`src/rtl/day10_line_parser_if.sv`:
```
// ---------------------------------------------------------------------------
// day10_line_parser_if
//   AXI-stream style ASCII character channel, one character per beat.
//
//   s_tdata  : 8-bit ASCII character
//   s_tvalid : producer has a character on s_tdata
//   s_tready : consumer accepts the character this cycle
//
//   master : character producer (drives data/valid)
//   slave  : character consumer (drives ready)
// ---------------------------------------------------------------------------
interface day10_line_parser_if;
    logic [7:0] s_tdata;
    logic       s_tvalid;
    logic       s_tready;

    modport master (
        output s_tdata,
        output s_tvalid,
        input  s_tready
    );

    modport slave (
        input  s_tdata,
        input  s_tvalid,
        output s_tready
    );
endinterface

```
`src/rtl/day10_line_parser.sv`:
```
// ---------------------------------------------------------------------------
// day10_line_parser
//   Parses one machine description per text line, e.g.
//     [.##.] (3) (1,3) (2) {3,5,4,7}\n
//   into a light target pattern plus one toggle mask per button group, then
//   hands the machine to a downstream solver with a one-cycle start pulse.
//   Spaces and carriage returns are ignored everywhere; malformed or
//   oversized lines set a sticky error and are dropped up to the next '\n'.
//
//   clk           : clock, all state on rising edge
//   rst_n         : asynchronous active-low reset
//   s_axis        : ASCII character stream (slave side)
//   target_lights : bit i set when light i is '#'
//   num_lights    : light count of the emitted line
//   button_masks  : entry b bit i set when button b toggles light i
//   num_buttons   : button count of the emitted line
//   start         : one-cycle pulse, outputs carry a new machine from the
//                   following cycle until the next start
//   ready         : downstream solver can accept start
//   error         : sticky malformed-line flag, cleared only by reset
// ---------------------------------------------------------------------------
module day10_line_parser #(
    parameter int  MAX_NUM_LIGHTS  = 6,
    parameter int  MAX_NUM_BUTTONS = 6,
    localparam int LW = (MAX_NUM_LIGHTS  <= 1) ? 1 : $clog2(MAX_NUM_LIGHTS + 1),
    localparam int BW = (MAX_NUM_BUTTONS <= 1) ? 1 : $clog2(MAX_NUM_BUTTONS + 1)
) (
    input  logic                                            clk,
    input  logic                                            rst_n,
    day10_line_parser_if.slave                              s_axis,
    output logic [MAX_NUM_LIGHTS-1:0]                       target_lights,
    output logic [LW-1:0]                                   num_lights,
    output logic [MAX_NUM_BUTTONS-1:0][MAX_NUM_LIGHTS-1:0]  button_masks,
    output logic [BW-1:0]                                   num_buttons,
    output logic                                            start,
    input  logic                                            ready,
    output logic                                            error
);

    localparam logic [7:0] CH_LBRACK = 8'h5B; // [
    localparam logic [7:0] CH_RBRACK = 8'h5D; // ]
    localparam logic [7:0] CH_DOT    = 8'h2E; // .
    localparam logic [7:0] CH_HASH   = 8'h23; // #
    localparam logic [7:0] CH_LPAREN = 8'h28; // (
    localparam logic [7:0] CH_RPAREN = 8'h29; // )
    localparam logic [7:0] CH_COMMA  = 8'h2C; // ,
    localparam logic [7:0] CH_LBRACE = 8'h7B; // {
    localparam logic [7:0] CH_RBRACE = 8'h7D; // }
    localparam logic [7:0] CH_NL     = 8'h0A;
    localparam logic [7:0] CH_CR     = 8'h0D;
    localparam logic [7:0] CH_SPACE  = 8'h20;

    typedef enum logic [2:0] {
        ST_IDLE,
        ST_LIGHTS,
        ST_GROUPS,
        ST_BUTTON,
        ST_JOLT,
        ST_EOL,
        ST_EMIT,
        ST_DISCARD
    } state_t;

    state_t state, state_next;

    // Working copy of the line being parsed.
    logic [MAX_NUM_LIGHTS-1:0]                      w_lights;
    logic [LW-1:0]                                  w_nl;
    logic [MAX_NUM_BUTTONS-1:0][MAX_NUM_LIGHTS-1:0] w_masks;
    logic [BW-1:0]                                  w_nb;
    logic [3:0]                                     idx_acc;
    logic                                           have_digit;
    logic                                           tready_en;

    // Per-character actions decoded by the FSM.
    logic clr_work, add_light, add_digit, begin_button;
    logic commit_idx, end_button, set_error, do_emit, bad;

    logic [7:0]                ch;
    logic                      hs, is_skip, is_nl, is_digit;
    logic                      lights_full, buttons_full, idx_out_of_range;
    logic [7:0]                idx_prod;
    logic [3:0]                idx_next;
    logic [MAX_NUM_LIGHTS-1:0] light_onehot, idx_onehot;

    assign ch       = s_axis.s_tdata;
    // tready_en keeps s_tready low while reset is held and for the edge that
    // follows its release.
    assign s_axis.s_tready = tready_en && (state != ST_EMIT);
    assign hs       = s_axis.s_tvalid && s_axis.s_tready;
    assign is_skip  = (ch == CH_SPACE) || (ch == CH_CR);
    assign is_nl    = (ch == CH_NL);
    assign is_digit = (ch >= 8'h30) && (ch <= 8'h39);

    assign lights_full      = (32'(w_nl) == MAX_NUM_LIGHTS);
    assign buttons_full     = (32'(w_nb) == MAX_NUM_BUTTONS);
    assign idx_out_of_range = (32'(idx_acc) >= 32'(w_nl));

    // Decimal accumulate; ASCII digits carry their value in the low nibble.
    // Largest product is 15*10+9 = 159, so 8 bits never wrap.
    assign idx_prod = ({4'd0, idx_acc} * 8'd10) + {4'd0, ch[3:0]};
    assign idx_next = (idx_prod > 8'd15) ? 4'hF : idx_prod[3:0];

    always_comb begin
        light_onehot = '0;
        idx_onehot   = '0;
        for (int i = 0; i < MAX_NUM_LIGHTS; i++) begin
            light_onehot[i] = (32'(w_nl) == i);
            idx_onehot[i]   = (32'(idx_acc) == i);
        end
    end

    // ---------------------------------------------------------------------
    // FSM state register
    // ---------------------------------------------------------------------
    always_ff @(posedge clk or negedge rst_n) begin
        if (!rst_n) begin
            state <= ST_IDLE;
        end else begin
            // NOTE: sequential state is written with <= so every register
            // samples pre-edge values, independent of statement order.
            state <= state_next;
        end
    end

    // ---------------------------------------------------------------------
    // FSM next-state and action decode
    // ---------------------------------------------------------------------
    always_comb begin
        // NOTE: every output of this block gets a default first, so no path
        // leaves a signal unassigned and no latch is inferred.
        state_next   = state;
        clr_work     = 1'b0;
        add_light    = 1'b0;
        add_digit    = 1'b0;
        begin_button = 1'b0;
        commit_idx   = 1'b0;
        end_button   = 1'b0;
        set_error    = 1'b0;
        do_emit      = 1'b0;
        bad          = 1'b0;

        if (state == ST_EMIT) begin
            if (ready) begin
                do_emit    = 1'b1;
                state_next = ST_IDLE;
            end
        end else if (hs && !is_skip) begin
            case (state)
                ST_IDLE: begin
                    if (ch == CH_LBRACK) begin
                        clr_work   = 1'b1;
                        state_next = ST_LIGHTS;
                    end else if (!is_nl) begin
                        bad = 1'b1;
                    end
                end
                ST_LIGHTS: begin
                    if (ch == CH_DOT || ch == CH_HASH) begin
                        if (lights_full) bad = 1'b1;
                        else             add_light = 1'b1;
                    end else if (ch == CH_RBRACK) begin
                        if (w_nl == '0) bad = 1'b1;
                        else            state_next = ST_GROUPS;
                    end else begin
                        bad = 1'b1;
                    end
                end
                ST_GROUPS: begin
                    if (ch == CH_LPAREN) begin
                        if (buttons_full) begin
                            bad = 1'b1;
                        end else begin
                            begin_button = 1'b1;
                            state_next   = ST_BUTTON;
                        end
                    end else if (ch == CH_LBRACE) begin
                        state_next = ST_JOLT;
                    end else begin
                        bad = 1'b1;
                    end
                end
                ST_BUTTON: begin
                    if (is_digit) begin
                        add_digit = 1'b1;
                    end else if (ch == CH_COMMA || ch == CH_RPAREN) begin
                        if (!have_digit || idx_out_of_range) begin
                            bad = 1'b1;
                        end else begin
                            commit_idx = 1'b1;
                            if (ch == CH_RPAREN) begin
                                end_button = 1'b1;
                                state_next = ST_GROUPS;
                            end
                        end
                    end else begin
                        bad = 1'b1;
                    end
                end
                ST_JOLT: begin
                    if (ch == CH_RBRACE) state_next = ST_EOL;
                    else if (is_nl)      bad = 1'b1;
                end
                ST_EOL: begin
                    if (is_nl) state_next = ST_EMIT;
                    else       bad = 1'b1;
                end
                ST_DISCARD: begin
                    if (is_nl) state_next = ST_IDLE;
                end
                default: ;
            endcase

            // A '\n' that breaks a line already ends it, so skip DISCARD
            // and let the next line start cleanly.
            if (bad) begin
                set_error  = 1'b1;
                state_next = is_nl ? ST_IDLE : ST_DISCARD;
            end
        end
    end

    assign start = do_emit;

    // ---------------------------------------------------------------------
    // Working and output registers
    // ---------------------------------------------------------------------
    always_ff @(posedge clk or negedge rst_n) begin
        if (!rst_n) begin
            // NOTE: the mask arrays are plain flops, not RAM, so they are
            // reset along with everything else; downstream relies on unused
            // entries reading as zero.
            tready_en     <= 1'b0;
            error         <= 1'b0;
            w_lights      <= '0;
            w_nl          <= '0;
            w_masks       <= '0;
            w_nb          <= '0;
            idx_acc       <= '0;
            have_digit    <= 1'b0;
            target_lights <= '0;
            num_lights    <= '0;
            button_masks  <= '0;
            num_buttons   <= '0;
        end else begin
            tready_en <= 1'b1;

            if (set_error) error <= 1'b1;

            if (clr_work) begin
                w_lights   <= '0;
                w_nl       <= '0;
                w_masks    <= '0;
                w_nb       <= '0;
                idx_acc    <= '0;
                have_digit <= 1'b0;
            end

            if (add_light) begin
                if (ch == CH_HASH) w_lights <= w_lights | light_onehot;
                w_nl <= w_nl + LW'(1);
            end

            if (begin_button) begin
                idx_acc    <= '0;
                have_digit <= 1'b0;
            end

            if (add_digit) begin
                idx_acc    <= idx_next;
                have_digit <= 1'b1;
            end

            if (commit_idx) begin
                // OR-in keeps a repeated index idempotent.
                for (int b = 0; b < MAX_NUM_BUTTONS; b++) begin
                    if (32'(w_nb) == b) w_masks[b] <= w_masks[b] | idx_onehot;
                end
                idx_acc    <= '0;
                have_digit <= 1'b0;
            end

            if (end_button) w_nb <= w_nb + BW'(1);

            if (do_emit) begin
                target_lights <= w_lights;
                num_lights    <= w_nl;
                button_masks  <= w_masks;
                num_buttons   <= w_nb;
            end
        end
    end

endmodule

```
`src/flat_wrapper.sv`:
```
// flat-port wrapper written by rule: the top's interface ports become plain ports
module day10_line_parser_flat 
#(
    parameter int  MAX_NUM_LIGHTS  = 6,
    parameter int  MAX_NUM_BUTTONS = 6,
    localparam int LW = (MAX_NUM_LIGHTS  <= 1) ? 1 : $clog2(MAX_NUM_LIGHTS + 1),
    localparam int BW = (MAX_NUM_BUTTONS <= 1) ? 1 : $clog2(MAX_NUM_BUTTONS + 1)
)
  (clk, rst_n, target_lights, num_lights, button_masks, num_buttons, start, ready, error, s_axis_s_tdata, s_axis_s_tvalid, s_axis_s_tready);
  day10_line_parser_if s_axis_i ();
  input  logic clk;
  input  logic rst_n;
  output logic [MAX_NUM_LIGHTS-1:0] target_lights;
  output logic [LW-1:0] num_lights;
  output logic [MAX_NUM_BUTTONS-1:0][MAX_NUM_LIGHTS-1:0] button_masks;
  output logic [BW-1:0] num_buttons;
  output logic start;
  input  logic ready;
  output logic error;
  input wire logic [$bits(s_axis_i.s_tdata)-1:0] s_axis_s_tdata;
  input wire logic [$bits(s_axis_i.s_tvalid)-1:0] s_axis_s_tvalid;
  output wire logic [$bits(s_axis_i.s_tready)-1:0] s_axis_s_tready;
  assign s_axis_i.s_tdata = s_axis_s_tdata;
  assign s_axis_i.s_tvalid = s_axis_s_tvalid;
  assign s_axis_s_tready = s_axis_i.s_tready;
  day10_line_parser #(.MAX_NUM_LIGHTS(MAX_NUM_LIGHTS), .MAX_NUM_BUTTONS(MAX_NUM_BUTTONS)) u_core (.clk(clk), .rst_n(rst_n), .s_axis(s_axis_i), .target_lights(target_lights), .num_lights(num_lights), .button_masks(button_masks), .num_buttons(num_buttons), .start(start), .ready(ready), .error(error));
endmodule
```
`config.mk`:
```
export PLATFORM = ihp-sg13g2
export DESIGN_NAME = day10_line_parser_flat
export DESIGN_NICKNAME = d
export VERILOG_FILES = /design/src/rtl/day10_line_parser_if.sv /design/src/rtl/day10_line_parser.sv /design/src/flat_wrapper.sv
export SDC_FILE = /design/constraint.sdc
export NUM_CORES = 1
export LEC_CHECK = 0
export BUFFER_PORTS_ARGS = -buffer_cell sg13g2_buf_4
export CAP_MARGIN = 20
export CORE_UTILIZATION = 27
export DETAILED_ROUTE_END_ITERATION = 16
export GPL_TIMING_DRIVEN = 0
export SYNTH_ARGS = -nofsm -noshare
export SYNTH_HDL_FRONTEND = slang
export SYNTH_SLANG_ARGS = --single-unit
```
`constraint.sdc`:
```
create_clock -name clk -period 2.6 [get_ports clk]
set_input_delay 0.13 -clock clk [delete_from_list [all_inputs] [get_ports clk]]
set_output_delay 0.13 -clock clk [all_outputs]
set_load 0.01 [all_outputs]
```
; After elaboration in Yosys (flattened, before gate mapping)
; Index checks and enable logic that the tools add are counted.
; Widths: inputs -> output; s select.
[word_totals]
output_inout_bits = 51
mem_bits_ro = 0
memories = 0
latchBits = 0
regBits = 106
elab_cells = 205
input_bits = 12
ram_bits = 0
[op_classes]
n_reduce_logical = 20
addsub = 3
n_eq_ne = 51
shifts = 0
n_mux = 96
bitwise = 7
div = 0
order_cmp = 4
mul = 1
[op_table]
columns = op, n
row1 = $mux 36, 2
row2 = $mux 3, 22
row3 = $mux 1, 56
row4 = $mux 6, 9
row5 = $eq 8x6->1 const B, 6
row6 = $or 6x6->6, 7
row7 = $eq 8x7->1 const B, 4
row8 = $eq 3x3->1 const B, 10
row9 = $ne 4x1->1 const B, 7
row10 = $pmux 3 s7, 1
row11 = $mux 4, 5
row12 = $eq 3x2->1 const B, 6
row13 = $eq 8x4->1 const B, 2
row14 = $reduce_and 16->1, 1
row15 = $eq 3x1->1 const B, 3
row16 = $logic_not 3->1, 3
row17 = $reduce_bool 9->1, 1
row18 = $add 8x4->8, 1
row19 = $eq 4x2->1 const B, 2
row20 = $eq 4x3->1 const B, 2
row21 = $ge 8x6->1 const B, 1
row22 = $gt 8x4->1 const B, 1
row23 = $le 8x6->1 const B, 1
row24 = $ne 4x3->1 const B, 2
row25 = other kinds (16), 27

; Logic depth before layout (Yosys ltp)
; Gate-level depths: netlist of the first run.
[depth]
depth_word = 11
ltp_mapped = 10
depth_no_buf = 7

; Least setup slack after synthesis of the first run
; OpenSTA, ideal clock, no wires.
[synth_path]
kind = input to register
startpoint = input s_axis_s_tdata[5]
endpoint = register u_core.state[0]
stages = 8
path_buffers = 1
setup_time_ns = 0.133
slack_ns = 1.275
arrival_time_ns = 1.192
required_ns = 2.467
path_cell_list = buf_16 > or4_1 > nor4_2 > or3_1 > nand3_1 > or3_1 > o21ai_1 > a221oi_1
[synth_via]
elab_chain_cells = 10
word_cells_on_any_way = 55
classes_between = 2 x order compare / 25 x eq/ne / 19 x mux / 9 x reduce/logical
[synth_rtl]
columns = element, line_no
row1 = "start, declared", flat_wrapper.sv:20  ; input wire logic [$bits(s_axis_i.s_tdata)-1:0] s_axis_s_tdata;
row2 = branches (longest 10 deep; another with $ge 8x6->1), n/a
row3 = "end signal, assigned", day10_line_parser.sv:122  ; state <= state_next;
row4 = "end, declared", day10_line_parser.sv:64  ; state_t state, state_next;
; Parallel ways; which one is timed is not known. The select of a mux whose other input is x is not followed.
; A chain may end at the register's enable or synchronous reset.

; Final worst setup path of the first run
[layout_path]
startpoint = register u_core.state[1]
endpoint = register u_core.num_lights[2]
[layout_via]
elab_chain_cells = 2
[layout_rtl]
columns = element, line_no
row1 = $eq 3x3->1, day10_line_parser.sv:143  ; if (state == ST_EMIT) begin
row2 = $mux 1, day10_line_parser.sv:143
row3 = "end signal, assigned", day10_line_parser.sv:287  ; num_lights <= w_nl;
row4 = "end, declared", day10_line_parser.sv:32  ; output logic [LW-1:0] num_lights,
; Every way passes these cells.

==> metrics.cfg, run 1 <==
[finish]
multi_input_comb_area_um2=3502
regArea_um2=5193
final_nets=616
antenna-diode-count=0
drive_gt1_share_pct=19.41
layout-area-overhead-vs-synth_pct=21.02
final_layout_fill_cell_count=2152
layoutNonFillerInstCount=608
final_util_pct=33.46

[drt]
route.detailed.vias_per_inst=6.176
avgRoutedWirePerCell_um=29.30
routed-via-count=3755
dr.pass1.iters=4
detail_route.drc_violations=0
finalWirelength_mm=17.81
first_iter_violations=164
ant_nets=0

[critical_path]
critPathArrivalTime_ns=2.22
worst_r2r_start=u_core.state[1]
crit_fanout=8
setup.worst_path.start_class=flip-flop
setup.worst_path.end_class=flip-flop
critical-path-slowest-cell=sg13g2_buf_1
worst_ep_required_time_ns=2.77
worstPathCellList=buf_4 > buf_1 > nand2_2 > nor2_1 > and2_1 > buf_8 > buf_2 > buf_1 > buf_1 > buf_1 > mux2_1
critical_path.startpoint=u_core.state[1]
crit_family=buffers and inverters
crit_top_cell=sg13g2_buf_1
worstPathBufferInverterCount=7
worst_path_largest_cell_delay_ns=0.29
criticalPathCategory=reg -> reg

[worst_hold_path]
hold_path.class=in -> reg
worst_hold_startpoint=s_axis_s_tdata[0]

[placed_design]
dp_hpwl_mm=13.99
port-buffer-count=60
gp_routability_congestion=0.4775
placed_cells=585

[floorplanning]
pin_count=63
floorplan.die.width_um=220.1
die_h_um=220.1
core-area_um2=33440
design.die.area_um2=48420
row_count=48
starting_utilization_of_the_core_area_pct=27.65
n_tap_cell=0

[clock_network]
tritoncts=built
numClockSinks=106
htree_num_levels=4
clkTransAtPathRegs_ns=0.03
clk_latency_ns=0.31
clock_tree.buffer_depth=2
ctsRootBufferMaster=sg13g2_buf_8
ctsResizeCount=0
postCtsHoldBufs=0
cts_inserted_buffers=17
post_cts.repair.setup_buffers=0

[power_and_ir_drop]
max-vdd-ir-drop_v=0.01357
power.density_nw_per_um2=386.0
power.leakage_uw=1.462

[synthesis]
synth.area.top_cells=sg13g2_dfrbpq_1, sg13g2_mux2_1, sg13g2_o21ai_1, sg13g2_a21oi_1, sg13g2_nand2_1
synthDistinctLibCells=40
register_bit_total_from_synthesis=106
netlist.top_cell.by_area=sg13g2_dfrbpq_1
yosys.area.top_type_share_pct=56.16
synth.cell_area_um2=9246
synth_area_per_cell_um2=19.06
synth.yosys.warnings=1
postSynthNetCount=497
synth_cells=485
synth-seq-area-share_pct=56.16
ys_dominant_reg_cell=sg13g2_dfrbpq_1

[sta]
min_period_over_period_pct=78.72
timing_hold_violations_final=0
unrepaired_setup_endpoints_after_global_routing=no
timing.max_slew.rel_slack_pct=87.82
timing_worst_slew_pin_value_ns=0.3054
drv_fanout=1
clock_skew_ns=0.02965
report.final.setup_viol=0
layout_min_cycle_time_ns=2.047
fmax_mhz=488.6
setup_tns_ns=0
slew_viol_final=0

[grt]
grt_max_degree=17
vias_in_the_first_global_route=4056
grt_pass1_wl_mm=27.42
globalRouteOverflowTotal=0
antenna_found_initial=0
grt.total_usage_pct=5.054

[status]
violations=fanout limit
outcome=complete, but fails checks

[job]
max_cap_violations=0

cell usage in the layout (no fill, tap or decap), types with 2 or more instances in the layout:
cell	count
sg13g2_a21oi_1	37
sg13g2_buf_2	10
sg13g2_nor4_2	6
sg13g2_nor2b_1	10
sg13g2_nor4_1	3
sg13g2_xor2_1	3
sg13g2_a221oi_1	3
sg13g2_nand3_1	13
sg13g2_dfrbpq_1	106
sg13g2_or4_1	3
sg13g2_nand3b_1	3
sg13g2_buf_16	17
sg13g2_buf_4	63
sg13g2_or3_1	4
sg13g2_nand2b_1	13
sg13g2_buf_1	57
sg13g2_mux2_1	48
sg13g2_inv_1	23
sg13g2_nor3_2	4
sg13g2_buf_8	7
sg13g2_nand2_2	2
sg13g2_or2_1	4
sg13g2_a22oi_1	4
sg13g2_nand4_1	3
sg13g2_a21o_1	7
sg13g2_nor2_1	41
sg13g2_and3_1	3
sg13g2_nand2_1	41
sg13g2_and2_1	7
sg13g2_or2_2	3
sg13g2_xnor2_1	3
sg13g2_nor3_1	10
sg13g2_o21ai_1	40
Yosys cell counts (4+ instances only):
cell type,instances
sg13g2_dfrbpq_1,106
sg13g2_mux2_1,48
sg13g2_nand2_1,41
sg13g2_nor2_1,41
sg13g2_o21ai_1,40
sg13g2_a21oi_1,37
sg13g2_buf_1,17
sg13g2_inv_1,17
sg13g2_nand2b_1,13
sg13g2_nand3_1,13
sg13g2_buf_2,10
sg13g2_nor2b_1,10
sg13g2_nor3_1,10
sg13g2_a21o_1,7
sg13g2_and2_1,7
sg13g2_buf_8,6
sg13g2_nor4_2,6
sg13g2_a22oi_1,4
sg13g2_nor3_2,4
sg13g2_or2_1,4
sg13g2_or3_1,4
final timing paths:
| path | end | slack (ns) | cells after the start |
|---|---|---|---|
| worst max-delay path | u_core.num_lights[2] | 0.55 | 11 |
| worst min-delay path | u_core.idx_acc[0] | 0.06 | 3 |
| worst max register to register | u_core.num_lights[2] | 0.55 | 11 |
| worst min register to register | u_core.w_masks[0] | 0.28 | 2 |
| max in group asynchronous | u_core.w_lights[5] | 1.73 | 5 |
| min in group asynchronous | u_core.w_masks[32] | 0.28 | 3 |
per-layer routing:
layer / wire, um / share of wire (%) / track usage (%)
Metal3: 8654 / 49 / 8.644
Metal4: 325 / 1.8 / 0.05451
Metal5: 0 / 0 / 0
Metal2: 8832 / 50 / 11.81
power breakdown:
part	switching, uW	internal (uW)
Clock	461	929
Combinational	366	262
Sequential	19.9	2280
kinds of logic (layout without fill, tap and decap cells):
group	Yosys count	after routing	share of synthesized area (%)
and+or+nand+nor	178	178	18.05
DFF	106	106	56.16
AOI/OAI and AO/OA	91	91	9.457
buffers and inverters	55	178	5.887
muxes	48	48	9.419
xor gates and xnor gates	6	6	0.9419
other	1	1	0.07849
registers in the layout, indices dropped and copies added (netlist names), 3 cells and up:
signal / flops
u_core.button_masks: 36
u_core.idx_acc: 4
u_core.num_buttons: 3
u_core.num_lights: 3
u_core.state: 3
u_core.target_lights: 6
u_core.w_lights: 6
u_core.w_masks: 36
u_core.w_nb: 3
u_core.w_nl: 3
per-stage QoR:
step	setup WS, ns	instance area, um2	power [uW]	hold WS (ns)
global route	0.3881	11190	4489	0.08562
detailed placement	0.5370	10410	2944	0.2734
CTS	0.5257	11190	4345	0.04138
floorplan	1.275	9246	2764	0.2270
finish	0.5532	11190	4319	0.05877
global placement	1.023	10120	2919	0.2710
tightest hold or removal path, delay by kind of cell:
kind / cells / cell delay, ns
buffers and inverters: 1 / 0.05
AO/OA/AOI/OAI: 2 / 0.10
cell type report:
class	instances	area share, %
Inverter	18	0.8918
Timing Repair Buffer	100	10.38
Clock inverter	6	0.2919
Buffer	37	3.973
Multi-Input combinational cell	323	31.30
Sequential cell	106	46.41
Clock buffer	17	6.697
Tie cell	1	0.06486
Power figures use the tool's default switching activity.
==> inputs of run 2 (changes only) <==
Clock period 2.6 ns to 1.8 ns, I/O delays scaled along.
==> metrics.cfg, run 2 (synthesis gave the netlist of run 1 again) <==
[status]
outcome=complete, but fails checks
violations=fanout limit

[worst_hold_path]
timing.hold.worst_path_depth=3
worst_hold_startpoint=s_axis_s_tdata[0]
hold_path.class=in -> reg

[sta]
setup_tns_ns=0
unrepaired_setup_endpoints_after_global_routing=no
min_period_over_period_pct=96.23
slew_viol_final=0
drv_fanout=1
clock_skew_ns=0.01556
fmax_mhz=577.3
finalWorstSetupSlack_ns=0.06781
layout_min_cycle_time_ns=1.732
timing_hold_violations_final=0
timing_worst_slew_pin_value_ns=0.2762
timing.max_slew.rel_slack_pct=88.98
report.final.setup_viol=0

[placed_design]
gp_routability_congestion=0.4775
placed_cells=585
port-buffer-count=60
post-place-ws_ns=-0.2630
dp_hpwl_mm=13.99
postPlaceCellArea_um2=10410

[grt]
vias_in_the_first_global_route=4062
grt_pass1_wl_mm=27.54
globalRouteOverflowTotal=0
grt_max_degree=17
grt.total_usage_pct=5.080
antenna_found_initial=0

[drt]
metal4RoutedLength_um=434
first_iter_violations=151
detail_route.drc_violations=0
dr.pass1.iters=4
ant_nets=0
route.detailed.vias_per_inst=6.151
wl_metal3_mm=8.637
wirelength_metal2_mm=8.850
routed-via-count=3789
finalWirelength_mm=17.92
avgRoutedWirePerCell_um=29.09

[critical_path]
criticalPathCategory=reg -> reg
worst_ep_required_time_ns=1.99
setup.worst_path.start_class=flip-flop
setup.worst_path.end_class=flip-flop
r2r_cells=12
crit_fanout=8
crit_family=simple AND/OR/NAND/NOR gates
critPathArrivalTime_ns=1.92
cp.depth=12
worstPathBufferInverterCount=5
worstPathCellList=buf_4 > buf_2 > nand2_2 > o21ai_1 > or4_1 > buf_2 > or2_1 > buf_2 > nor4_2 > buf_2 > a21oi_1 > nor2_1
crit_top_cell=sg13g2_buf_2
worst_path_largest_cell_delay_ns=0.23
worst_r2r_start=u_core.state[1]
critical-path-slowest-cell=sg13g2_or4_1
critical_path.startpoint=u_core.state[1]

[clock_network]
clkTransAtPathRegs_ns=0.03
numClockSinks=106
ctsRootBufferMaster=sg13g2_buf_8
postCtsHoldBufs=0
clock_tree.buffer_depth=2
clk_latency_ns=0.31
tritoncts=built
cts_inserted_buffers=17
htree_num_levels=4

[floorplanning]
n_tap_cell=0
starting_utilization_of_the_core_area_pct=27.65
pin_count=63
row_count=48
die_h_um=220.1
floorplan.die.width_um=220.1
core-area_um2=33440
design.die.area_um2=48420

[job]
max_cap_violations=0

[finish]
layoutNonFillerInstCount=616
antenna-diode-count=0
finish.instance_area_um2=11280
top_regs=u_core.button_masks: 36 flops, u_core.w_masks: 36 flops
mostFrequentLayoutCell=sg13g2_dfrbpq_1
mostFrequentLayoutCells=sg13g2_dfrbpq_1, sg13g2_buf_4, sg13g2_buf_1
final_nets=624
layout-area-overhead-vs-synth_pct=21.98
drive_gt1_share_pct=20.78

[power_and_ir_drop]
power.density_nw_per_um2=554.2
max-vdd-ir-drop_v=0.02238
power.leakage_uw=1.458

[run 2: cell count changes in the layout (fill, tap and decap cells not counted), sizes merged]
cell / change
buf: +8
[run 2: worst reg2reg max path, stage by stage (launching register included)]
cell	delay, ns
sg13g2_dfrbpq_1	0.17
sg13g2_buf_4	0.07
sg13g2_buf_2	0.12
sg13g2_nand2_2	0.08
sg13g2_o21ai_1	0.12
sg13g2_or4_1	0.23
sg13g2_buf_2	0.13
sg13g2_or2_1	0.12
sg13g2_buf_2	0.11
sg13g2_nor4_2	0.21
sg13g2_buf_2	0.14
sg13g2_a21oi_1	0.06
sg13g2_nor2_1	0.06
[run 2: metrics by stage]
step,utilization [%],hold slack [ns],power [uW]
floorplan,-,0.1870,3993
global placement,30.25,0.2710,4216
detailed placement,31.12,0.2734,4252
CTS,33.55,0.001379,6283
global route,33.72,0.01331,6487
finish,33.72,0.008729,6250
[run 2: final cells by class]
type | count | area (um2)
plain buffers | 37 | 446.3
repair buffers | 108 | 1245
clock inverters | 6 | 32.66
tie cells | 1 | 7.258
flip-flops and latches | 106 | 5193
inverters | 18 | 99.79
fillers | 2150 | 22160
clock buffers | 17 | 749.3
multi-input cells | 323 | 3505
[run 2: worst paths after layout]
check	end	slack, ns
setup reg to reg	u_core.w_masks[9]	0.07
hold / removal	u_core.idx_acc[0]	0.009
setup / recovery	u_core.w_masks[9]	0.07
min in group asynchronous	u_core.w_masks[32]	0.25
hold reg to reg	u_core.w_masks[0]	0.28
max in group asynchronous	u_core.w_lights[5]	0.98
[run 2: power breakdown]
part	switching [uW]	internal, uW	total, uW
combinational	529	390	919
sequential	28.7	3290	3320
clock	666	1340	2010
[run 2: routing by layer]
metal   vias up  part of all wire (%)  GRT usage [%]
Metal5        -                     0              0
Metal4        0                   2.4        0.05451
Metal3       55                    48          8.558
Metal2     1733                    49          12.04
Metal1     2001                     -              -
[run 2: repair_timing]
item	in CTS	in global routing
endpoints found under the hold margin	0	0
endpoints found under the setup margin	28	42
pin swaps	1	4
resized for setup	6	3
setup buffers	2	6
